### src/rtl/alu_op_sequencer.sv
// Sequences ops onto an external single-cycle ALU. Full SLL/SRL are built from
// repeated one-bit ALU shifts. All other ops take a single ALU cycle.
module alu_op_sequencer #(
    parameter int DATA_W  = 32,
    parameter int SHAMT_W = 5
) (
    input  logic              clk,
    input  logic              rst_n,
    input  logic              flush,
    input  logic              req_valid,
    output logic              req_ready,
    input  logic [3:0]        req_op,
    input  logic [DATA_W-1:0] req_a,
    input  logic [DATA_W-1:0] req_b,
    output logic [DATA_W-1:0] alu_in1,
    output logic [DATA_W-1:0] alu_in2,
    output logic [3:0]        alu_ctrl,
    input  logic [DATA_W-1:0] alu_result,
    output logic              rsp_valid,
    input  logic              rsp_ready,
    output logic [DATA_W-1:0] rsp_data,
    output logic              busy
);

    localparam logic [3:0] OP_SLL = 4'd5;
    localparam logic [3:0] OP_SRL = 4'd6;

    typedef enum logic [1:0] {IDLE, EXEC, SHIFT, DONE} state_t;

    state_t              state_q;
    logic [3:0]          op_q;
    logic [DATA_W-1:0]   a_q;
    logic [DATA_W-1:0]   b_q;
    logic [DATA_W-1:0]   acc_q;
    logic [SHAMT_W-1:0]  cnt_q;
    logic [DATA_W-1:0]   rsp_data_q;

    logic [SHAMT_W-1:0]  req_shamt;
    logic                req_is_shift;
    logic                accept;

    assign req_shamt    = req_b[SHAMT_W-1:0];
    assign req_is_shift = (req_op == OP_SLL) || (req_op == OP_SRL);
    assign req_ready    = (state_q == IDLE) && !flush;
    assign accept       = req_valid && req_ready;

    assign rsp_valid = (state_q == DONE);
    assign busy      = (state_q != IDLE);
    assign rsp_data  = rsp_data_q;

    // ALU inputs are only non-zero while an ALU cycle is in flight.
    always_comb begin
        alu_in1  = '0;
        alu_in2  = '0;
        alu_ctrl = '0;
        case (state_q)
            EXEC: begin
                alu_in1  = a_q;
                alu_in2  = b_q;
                alu_ctrl = op_q;
            end
            SHIFT: begin
                alu_in1  = acc_q;
                alu_ctrl = op_q;
            end
            default: ;
        endcase
    end

    always_ff @(posedge clk or negedge rst_n) begin
        if (!rst_n) begin
            state_q    <= IDLE;
            op_q       <= '0;
            a_q        <= '0;
            b_q        <= '0;
            acc_q      <= '0;
            cnt_q      <= '0;
            rsp_data_q <= '0;
        end else if (flush) begin
            state_q <= IDLE;
        end else begin
            case (state_q)
                IDLE: begin
                    if (accept) begin
                        op_q <= req_op;
                        a_q  <= req_a;
                        b_q  <= req_b;
                        if (req_is_shift && (req_shamt == '0)) begin
                            rsp_data_q <= req_a;
                            state_q    <= DONE;
                        end else if (req_is_shift) begin
                            acc_q   <= req_a;
                            cnt_q   <= req_shamt;
                            state_q <= SHIFT;
                        end else begin
                            state_q <= EXEC;
                        end
                    end
                end
                EXEC: begin
                    rsp_data_q <= alu_result;
                    state_q    <= DONE;
                end
                SHIFT: begin
                    acc_q <= alu_result;
                    cnt_q <= cnt_q - 1'b1;
                    // Last one-bit step: its ALU output is the final result.
                    if (cnt_q == SHAMT_W'(1)) begin
                        rsp_data_q <= alu_result;
                        state_q    <= DONE;
                    end
                end
                DONE: begin
                    if (rsp_ready) begin
                        state_q <= IDLE;
                    end
                end
                default: state_q <= IDLE;
            endcase
        end
    end

endmodule
### config.mk
export PLATFORM = ihp-sg13g2
export DESIGN_NAME = alu_op_sequencer
export DESIGN_NICKNAME = d
export VERILOG_FILES = /design/src/rtl/alu_op_sequencer.sv
export SDC_FILE = /design/constraint.sdc
export NUM_CORES = 1
export LEC_CHECK = 0
export BUFFER_PORTS_ARGS = -buffer_cell sg13g2_buf_2
export CORE_MARGIN = 25
export CORE_UTILIZATION = 57
export DETAILED_ROUTE_END_ITERATION = 12
export PLACE_DENSITY = 0.95
export SLEW_MARGIN = 0
export SYNTH_ARGS = -nofsm -noshare
export SYNTH_HDL_FRONTEND = slang
export SYNTH_SLANG_ARGS = --single-unit
### constraint.sdc
create_clock -name clk -period 2.2 [get_ports clk]
set_clock_uncertainty 0.05 [all_clocks]
set_input_delay 0.66 -clock clk [delete_from_list [all_inputs] [get_ports clk]]
set_output_delay 0.66 -clock clk [all_outputs]
set_load 0.05 [all_outputs]
---- Yosys cells after proc, flatten, opt, wreduce, memory -nomap -nowiden ----
Cells that the tools add are included.
operators by class
  $add $sub $neg .......................... 1
  multipliers ............................. 0
  divide/modulo/power cells ............... 0
  magnitude comparators ................... 0
  equal/unequal tests ..................... 14
  shifts and indexed selects .............. 0
  muxes and demuxes ....................... 22
  bitwise gates (word level) .............. 1
  reduce and logical (&&, ||, !) cells .... 15
operator list
  kind                                                                     count
  32-bit 2-to-1 mux                                                        7
  32-bit one-hot mux with 2 select lines                                   2
  32-bit one-hot mux with 3 select lines                                   1
  5-bit 2-to-1 mux                                                         3
  2-bit 2-to-1 mux                                                         6
  5-bit one-hot mux with 2 select lines                                    1
  5-bit AND reduction                                                      2
  4-bit by 3-bit equality test with 1-bit output, second input constant    2
  2-bit inequality test, second input constant                             4
  2-bit one-hot mux with 4 select lines                                    1
  3-bit inequality test, second input constant                             2
  3-bit AND reduction                                                      2
  5-bit by 1-bit equality test with 1-bit output, second input constant    1
  5-bit logical NOT                                                        1
  5-bit by 1-bit subtractor with 5-bit output, second input constant       1
  2-bit equality test, second input constant                               2
  4-bit 2-to-1 mux                                                         1
  2-bit nonzero test                                                       2
  1-bit logical AND                                                        3
  3-bit by 2-bit inequality test with 1-bit output, second input constant  1
  3-bit nonzero test                                                       1
  2-bit by 1-bit equality test with 1-bit output, second input constant    1
  2-bit logical NOT                                                        1
  2-bit by 1-bit inequality test with 1-bit output, second input constant  1
  other kinds (4)                                                          4
word-level totals
  flip-flop bits (word level) ............. 139
  latch bits .............................. 0
  memory bits (writable) .................. 0
  memory bits (read-only) ................. 0
  memories ................................ 0

---- Logic depth before layout (Yosys ltp) ----
Gate-level depths: netlist of the first run.
  depth after elaboration ................. 7
  mapped depth ............................ 8
  mapped depth without buffers ............ 6

---- Worst setup path before layout of the first run ----
No wires, ideal clock.
  kind .................................... in2out
  from .................................... input port flush
  to ...................................... output port req_ready
  arrival time ............................ 0.978 ns
  required time ........................... 1.490 ns
  setup slack ............................. 0.512 ns
  stages on the path ...................... 1
  cell sequence ........................... nor2_1
between the ends
  word-level cells in the longest chain between the ends .. 2
ends and longest elaborated chain
  what               line  source
  from (decl)        9     input logic flush,
  1-bit logical NOT  44    assign req_ready = (state_q == IDLE) && !flush;
  1-bit logical AND  44
  to (decl)          11    output logic req_ready,
No other way between the ends.

---- Worst setup path after layout of the first run ----
  from .................................... register state_q[0]
  to ...................................... output port alu_in1[10]
between the ends
  word-level cells in the longest chain between the ends .. 2
ends and longest elaborated chain
  what                                                                                   line  source
  from (decl)                                                                            30    state_t state_q;
  from (signal assigned)                                                                 72    state_q <= IDLE;
  from (signal assigned)                                                                 80    state_q <= IDLE;
  from (signal assigned)                                                                 90    state_q <= DONE;
  2-bit equality test or 2-bit by 1-bit equality test with 1-bit output (tied branches)  56    case (state_q)
  32-bit one-hot mux with 2 select lines *                                               56
  to (decl)                                                                              15    output logic [DATA_W-1:0] alu_in1,
Every way passes the cells marked *; elsewhere a longest branch is shown, timed or not.

==> metrics, run 1 <==
final WL between 30,000 and 40,000 um; PortBufs 207; Worst-Skew Late Latency 0.37 ns; Tot GR Track Use a little over 10%; CP max stage delay 0.24 ns; IO Pins about 210; final net count 1,018; Slew Limit Fails 0; Tap Count 0; DP Cell Count 860; largest cells by area after synthesis dfrbpq_1 (56%), mux2_1 (19%), and2_1 (5.4%); RSZ-0062 raised after global routing true; WP buf/inv 5; worst slack, placed about 0.16 ns; yosys warns 1; crit share post-route 97.0%; H-Tree Depth 5; post-route ant nets 0; Pwr per Cell Area about 650 nW/um2; Die Y 196 um; dpl hpwl 22,400 um; slew margin rel. 85.0%; worst hold slack 0.233 ns; synthesized area per cell 20.1 um2; Fmax achieved 468 MHz; vias in the first global route approximately 5,800; CP cell instances nor2b_2 > buf_1 > buf_8 > buf_4 > a22oi_1 > inv_1 > buf_2; max-fanout violation count 1; Vias/cell 6.07; Yosys cell types 23; post-synthesis xor/xnor area fraction 0%; clock slew at reported path FFs approximately 0.02 ns; TritonCTS clock tree done; clock sink count 139; Netlist Area Pre-Place 12,200 um2; worst-margin pin slew 0.376 ns; Syn Nets 714; Cell Rows 38; area fraction of the dominant cell type after synthesis 55.7%; sequential fraction of the synthesis area 55.7%; die width 196 um; setup_tns 0 ns; Crit Path Max Fanout 8; # DRC 0; grt ovf 0; post-synthesis mux area share 19.4%; P_leak 471 nW; post-route cell area 16,000 um2; Layout area overhead 30.6%; Synth area leader dfrbpq_1; antenna violations before repair 0; number of max-cap violations 0; DIE AREA 38,600 um2; Metal4 WL 817 um; Critical-path top delay cell dfrbpq_1; CP top delay family buffers and inverters; Initial Utilization between 50% and 60%; clock buffer depth 3; failing checks fanout limit; WP data arrival 1.43 ns; Layout Cells excl Fill 922; Min-Delay Path Class register to register; Placer Congestion ~0.59; CP endpoint kind primary output; CTS root buffer buf_8; VDD IR max 12.5 mV; drt initial violations 324; Final Hold Fails 0; minimum clock period 2.14 ns; Fillers 770; # diodes 0; Routed WL per cell 32.6 um; critical path class register to primary output; simple-gate share of the synthesized area 9.45%; CP required 1.49 ns; TritonCTS Buffers 49; main combinational cell family by area after synthesis multiplexers; placed cell area around 14,000 um2; WL Metal3 12,700 um; global-route wire length before repair 44,500 um; Final Total Pwr 10.4 mW; Syn Inst Count 609; largest net degree at the start of global routing 17; outcome finished, violations left; core area approximately 21,000 um2; via count 5,597; share of cells above drive strength 1 about 30%; #FFs+latches synth roughly 140; Compound-Gate Fraction of Synth Area under 10%; final worst slack around 0.065 ns; hold buffer count at CTS 0; routed length on Metal2 16,500 um; final setup fails 0; drt pass-1 iters 5; crit start category register; post-layout util 76.2%
==> layout by cell type, fill, tap and decap left out <==
master,synthesis,final
or2_1,1,1
a21oi_1,40,40
nor4_1,1,1
buf_8,2,37
nor2_1,8,8
nand2_1,36,36
nand2b_1,5,5
a22oi_1,34,34
nor3_1,1,1
buf_1,20,71
nand3_1,4,4
dfrbpq_1,139,139
buf_2,10,221
buf_4,13,2
a21o_1,7,7
mux2_1,131,131
a221oi_1,2,2
nor2b_1,3,2
o21ai_1,40,40
nand2b_2,1,1
nor4_2,1,1
nor2b_2,0,1
inv_1,37,48
and2_1,73,73
buf_16,0,16
==> repair_timing <==
action,CTS,global route
resized for setup,2,2
setup buffers,0,2
endpoints found under the setup margin,17,36
==> cells in the mapped netlist <==
library cell  count
dfrbpq_1        139
mux2_1          131
and2_1           73
a21oi_1          40
o21ai_1          40
inv_1            37
nand2_1          36
a22oi_1          34
buf_1            20
buf_4            13
buf_2            10
nor2_1            8
a21o_1            7
nand2b_1          5
nand3_1           4
nor2b_1           3
a221oi_1          2
buf_8             2
nand2b_2          1
nor3_1            1
nor4_1            1
nor4_2            1
or2_1             1
==> routing by layer <==
layer | vias to the layer above | share of wire [%] | global-route usage [%]
Metal2 | 2613 | 55 | 26.7
Metal1 | 2824 | - | -
Metal4 | 0 | 2.7 | 0
Metal3 | 160 | 42 | 15.2
Metal5 | - | 0 | 0
==> final timing paths <==
kind                       slack (ns)      endpoint        from  cells past startpoint
max                              0.06   alu_in1[10]  state_q[0]                      7
min                              0.23      acc_q[9]    acc_q[9]                      2
max reg2reg                      0.36  rsp_data[10]  state_q[0]                      8
min reg2reg                      0.23      acc_q[9]    acc_q[9]                      2
max in group asynchronous        1.06       b_q[22]       rst_n                      3
min in group asynchronous        0.66        a_q[3]       rst_n                      2
==> flip-flops by register name (all words and copies together), names as in the netlist <==
signal,flops
b_q,32
acc_q,32
state_q,2
rsp_data,32
a_q,32
op_q,4
cnt_q,5
==> tightest hold or removal path, delay by kind of cell, from the launching register on <==
kind | cells | cell delay, ns
simple gates | 1 | 0.04
flops | 1 | 0.18
compound gates | 1 | 0.04
==> cells by family (layout without fill, tap and decap cells) <==
kind of cell           after synthesis  after routing
AND/OR/NAND/NOR                    134            134
AO/OA/AOI/OAI                      123            123
flip-flops                         139            139
multiplexers                       131            131
buffers and inverters               82            395
==> power breakdown <==
group	internal, mW	total, mW	switching (mW)
combinational	0.888	2.33	1.45
sequential	4.59	4.92	0.332
clock	2.17	3.09	0.925
total	7.65	10.4	2.70
==> area by class of cell <==
class / instances / area, um2 / area share (%)
Clock inverter: 11 / 59.9 / 0.375
Sequential cell: 139 / 6810 / 42.6
Inverter: 37 / 201 / 1.26
Clock buffer: 49 / 1500 / 9.42
Multi-Input combinational cell: 388 / 4750 / 29.7
Timing Repair Buffer: 298 / 2640 / 16.6
(Power assumes the default switching activity.)
==> run 2, diff against run 1 <==
--- a/config.mk
+++ b/config.mk
@@ -7,8 +7,9 @@
 export LEC_CHECK = 0
 export BUFFER_PORTS_ARGS = -buffer_cell sg13g2_buf_2
 export CORE_MARGIN = 25
-export CORE_UTILIZATION = 57
+export CORE_UTILIZATION = 55
 export DETAILED_ROUTE_END_ITERATION = 12
+export GPL_TIMING_DRIVEN = 0
 export PLACE_DENSITY = 0.95
 export SLEW_MARGIN = 0
 export SYNTH_ARGS = -nofsm -noshare
==> run 2 against run 1 <==
  * The run still ends with fanout limit unresolved
  * First-iteration DRC count is 27% higher
  * Core utilization grew 0.42 points
  * Worst hold slack worse by 0.00083 ns
  * Clock power hardly changed
  * Critical endpoint is now alu_ctrl[1]
==> metrics, run 2 (same netlist as run 1, synthesis figures left out) <==
area of the multi-input gates 4750 um2; crit share post-route 97.2%; dpl hpwl 25,000 um; core area 21,900 um2; worst slack, placed -0.187 ns; most common cell after layout, fill and taps aside buf_2; commonest cells after routing, fill and taps aside buf_2 (185), dfrbpq_1 (137), mux2_1 (131); hold buffer count at CTS 0; largest net degree at the start of global routing 17; global-route wire length before repair between 40,000 and 50,000 um; final WL 33,100 um; slew margin rel. 87.4%; CP endpoint kind primary output; clock sink count 139; max-fanout violation count 1; Tot GR Track Use 10.8%; failing checks fanout limit; Placer Congestion slightly below 0.6; post-route ant nets 0; TritonCTS Buffers 49; Layout area overhead 37.0%; IO Pins between 200 and 250; via count about 5,800; final setup fails 0; Initial Utilization 55.9%; TritonCTS clock tree done; Fillers 816; VDD IR max 10.5 mV; Fmax achieved 468 MHz; P_leak 494 nW; Metal4 WL around 1200 um; outcome finished, violations left; crit start category register; drt initial violations 411; setup_tns 0 ns; DP Cell Count 879; post-route cell area 16,800 um2; Min-Delay Path Class register to register; placed cell area 14,600 um2; die width 199 um; CP required 1.49 ns; share of cells above drive strength 1 32.7%; # DRC 0; critical path class register to primary output; clock slew at reported path FFs 0.03 ns; Layout Cells excl Fill 947; Tap Count 0; DIE AREA 39,600 um2; WP data arrival 1.43 ns; Routed WL per cell 35.0 um; Die Y 199 um; final net count 1,043; Worst-Skew Late Latency 0.36 ns; Slew Limit Fails 0; Crit Path Max Fanout 8; Final Total Pwr 10.6 mW; routed length on Metal2 17,700 um; PortBufs 207; WL Metal3 14,300 um; final worst slack between 0.06 and 0.07 ns; # diodes 0; Final Hold Fails 0; H-Tree Depth 5; drt pass-1 iters 4; Vias/cell 6.15; number of max-cap violations 0; grt ovf 0; clock buffer depth 3; antenna violations before repair 0; register area 6810 um2; post-layout util about three quarters; worst-margin pin slew roughly 0.31 ns; worst hold slack around 0.23 ns; vias in the first global route 6,061; CTS root buffer buf_8; Pwr per Cell Area between 600 and 700 nW/um2; minimum clock period roughly 2.1 ns; Cell Rows 39
## run 2: cell count changes in the layout (fill, tap and decap cells not counted), sizes merged
cell  previous run  this run
buf            347       372
## run 2: path summary, 6_finish.rpt
kind,slack (ns),from,depth (start not counted),endpoint
min in group asynchronous,0.80,rst_n,3,rsp_data[26]
worst min register to register,0.23,acc_q[15],2,acc_q[15]
max in group asynchronous,0.66,rst_n,5,a_q[11]
worst min-delay path,0.23,acc_q[15],2,acc_q[15]
worst max-delay path,0.06,state_q[1],9,alu_ctrl[1]
worst max register to register,0.56,state_q[1],8,a_q[29]
## run 2: repair_timing
action                     CTS  global route
setup endpoints to repair   59            59
pin swaps                    0             0
setup buffers                2             8
resized for setup           77            22
cloned                       0             0
## run 2: per-layer routing
metal	vias up	part of all wire [%]	global-route usage, %
Metal1	2883	-	-
Metal2	2770	53	27.6
Metal3	168	43	16.7
Metal4	0	3.5	0.169
Metal5	-	0	0
## run 2: cell type report
class	instances	share of cell area, %
sequential	139	40.7
inverter	37	1.23
clock inverter	11	0.357
clock buffer	49	8.98
buffer	43	3.28
multi-input combinational	388	28.4
timing repair buffer	280	17.1
## run 2: report_power, final
group	total (mW)	switching (mW)	internal (mW)
clock	3.11	0.946	2.17
sequential	4.91	0.317	4.59
combinational	2.55	1.51	1.04
total	10.6	2.77	7.80
## run 2: worst max-delay path, cell delays in order, from the launching register on
cell and delay (ns):
dfrbpq_2 0.21, nor2b_1 0.10, buf_2 0.10, or2_1 0.08
buf_4 0.10, buf_16 0.08, buf_8 0.07, buf_8 0.08
and2_2 0.13, buf_8 0.10
==> run 3, diff against run 2 <==
--- a/config.mk
+++ b/config.mk
@@ -5,6 +5,7 @@
 export SDC_FILE = /design/constraint.sdc
 export NUM_CORES = 1
 export LEC_CHECK = 0
+export ABC_AREA = 1
 export BUFFER_PORTS_ARGS = -buffer_cell sg13g2_buf_2
 export CORE_MARGIN = 25
 export CORE_UTILIZATION = 55
==> run 3 against run 2 <==
  * The flow still finishes with violations (fanout limit)
  * Wire length is 14% higher
  * Final area is 4.2% higher
  * Via count is 28% higher
  * Largest power group unchanged
  * Combinational power is 110% higher
  * Flip-flop and latch count stayed put
  * Non-clock buffer count is 27 higher
  * Sequential share of layout area is 1.6 points lower
  * Clock power hardly changed
==> metrics, run 3 <==
die width 204 um; Die Y slightly above 200 um; largest cells by area after synthesis dfrbpq_1 (52%), nand2_1 (15%), o21ai_1 (7.1%); H-Tree Depth 5; Min-Delay Path Class register to register; sequential fraction of the synthesis area around half; r2r setup slk 0.36 ns; CP endpoint kind primary output; Critical-path top delay cell dfrbpq_2; post-route cell area 17,500 um2; critical path class register to primary output; #FFs+latches synth 139; final net count around 1,300; crit share post-route 96.9%; WP data arrival 1.42 ns; Tot GR Track Use about an eighth; reg-to-reg startpoint state_q[0]; setup_tns 0 ns; Initial Utilization 56.4%; CP max stage delay 0.21 ns; most common cell after layout, fill and taps aside nand2_1; Worst Hold Launch rsp_data[25]; hold buffer count at CTS 0; CP required 1.49 ns; DIE AREA 41,800 um2; Crit path top cell by count buf_4; commonest cells after routing, fill and taps aside nand2_1 (270), buf_2 (214), dfrbpq_1 (137); Yosys cell types 20; internal power 9.13 mW; global-route wire length before repair 55,400 um; area fraction of the dominant cell type after synthesis 52.0%; Final Total Pwr around 14 mW; placed cell area 15,600 um2; Sw Ratio between 30% and 40%; worst-margin pin slew 0.278 ns; Cell Rows 40; clock slew at reported path FFs 0.03 ns; Placer Congestion 0.612; worst slack, placed -0.293 ns; yosys warns 1; largest net degree at the start of global routing 17; final worst slack approximately 0.068 ns; Pwr per Cell Area 803 nW/um2; CP startpoint state_q[1]; Syn Nets 992; Routed WL per cell about 31 um; dpl hpwl 29,700 um; Syn Inst Count 887; slew margin rel. 88.9%; antenna violations before repair 0; P_leak 514 nW; clock sink count 139; synthesized area per cell 14.8 um2; minimum clock period 2.13 ns; power share of the clock group 22.2%; combinational share of power 38.4%; TritonCTS Buffers 49; Tap Count 0; Slew Limit Fails 0; Vias/cell roughly 6; Fmax achieved 469 MHz; Crit Path Max Fanout 8; RSZ-0062 raised after global routing true; grt ovf 0; switching power 4.88 mW; failing checks fanout limit; post-route ant nets 0; count leader, synth nand2_1; top cells by count, synth nand2_1 (272), dfrbpq_1 (139), o21ai_1 (102), inv_1 (81), nand3_1 (74); Worst-Skew Late Latency 0.37 ns; IO Pins 208; clock buffer depth 3; power share of the sequential group 39.4%; TritonCTS clock tree done; via count 7,435; outcome finished, violations left; PortBufs 207; drt pass-1 iters 5; final setup fails 0; Synth area leader dfrbpq_1; number of max-cap violations 0; crit start category register; share of cells above drive strength 1 between 20% and 30%; final WL 37,800 um; # DRC 0; Layout area overhead 33.2%; CP cell instances inv_1 > nand2_2 > buf_2 > buf_4 > buf_2 > buf_4 > o21ai_1 > buf_4; drt initial violations 586; core area 23,200 um2; CTS root buffer buf_8; Netlist Area Pre-Place 13,100 um2; max-fanout violation count 1; # diodes 0; vias in the first global route 7,388; VDD IR max roughly 13 mV; top_reg_cell synth dfrbpq_1; Final Hold Fails 0
==> run 3: power by group through the flow <==
| stage | clock [mW] | combinational (mW) | sequential (mW) |
|---|---|---|---|
| final | 3.11 | 5.38 | 5.52 |
| after global routing | 3.24 | 5.77 | 5.60 |
| after CTS | 3.11 | 5.29 | 5.51 |
| after detailed placement | 0 | 5.03 | 5.52 |
| after global placement | 0 | 4.67 | 5.48 |
| after floorplan | 0 | 2.95 | 5.82 |
==> run 3: timing repair <==
action | 4_1_cts | 5_1_grt
gates resized for setup | 48 | 12
setup endpoints to repair | 41 | 35
setup buffers | 1 | 4
pin swaps | 1 | 1
==> run 3: layout make-up <==
| class | count | area, um2 |
|---|---|---|
| multi-input combinational | 608 | 5290 |
| sequential | 139 | 6810 |
| timing repair buffer | 294 | 2740 |
| clock buffer | 49 | 1500 |
| fill | 978 | 5770 |
| buffer | 56 | 579 |
| clock inverter | 11 | 59.9 |
| inverter | 83 | 464 |
==> run 3: path summary, 6_finish.rpt <==
check | endpoint | depth (start not counted)
max in group asynchronous | a_q[2] | 4
min in group asynchronous | acc_q[31] | 2
setup reg to reg | acc_q[26] | 13
hold / removal | rsp_data[25] | 2
hold reg to reg | rsp_data[25] | 2
setup / recovery | alu_in1[12] | 8
==> run 3: per-layer routing <==
layer   track usage [%]  wire, um  vias to the layer above
Metal1                -         -                     3645
Metal2             30.0     19000                     3467
Metal3             18.2     16700                      319
Metal4            0.652      2120                        4
Metal5                0         6                        -
==> run 3: cells by family after synthesis <==
kind of cell | share of synthesized area (%)
XOR/XNOR | 0.222
buffers and inverters | 7.83
flip-flops | 52.0
multiplexers | 4.43
AO/OA/AOI/OAI | 9.76
AND/OR/NAND/NOR | 25.8
==> run 3: critical path: cells and delay by family, from the launching register on <==
| kind | cells | cell delay, ns |
|---|---|---|
| simple gates | 1 | 0.05 |
| compound gates | 1 | 0.16 |
| flops | 1 | 0.21 |
| buf+inv | 6 | 0.63 |
==> run 3: stage by stage <==
| stage | instances | hold slack, ns | utilization (%) |
|---|---|---|---|
| final | 1240 | 0.233 | 75.1 |
| after detailed placement | 1176 | 0.230 | 67.1 |
| after global routing | 1240 | 0.248 | 75.1 |
| after floorplan | 887 | 0.215 | - |
| after global placement | 1094 | 0.225 | 64.5 |
| after CTS | 1237 | 0.237 | 74.7 |
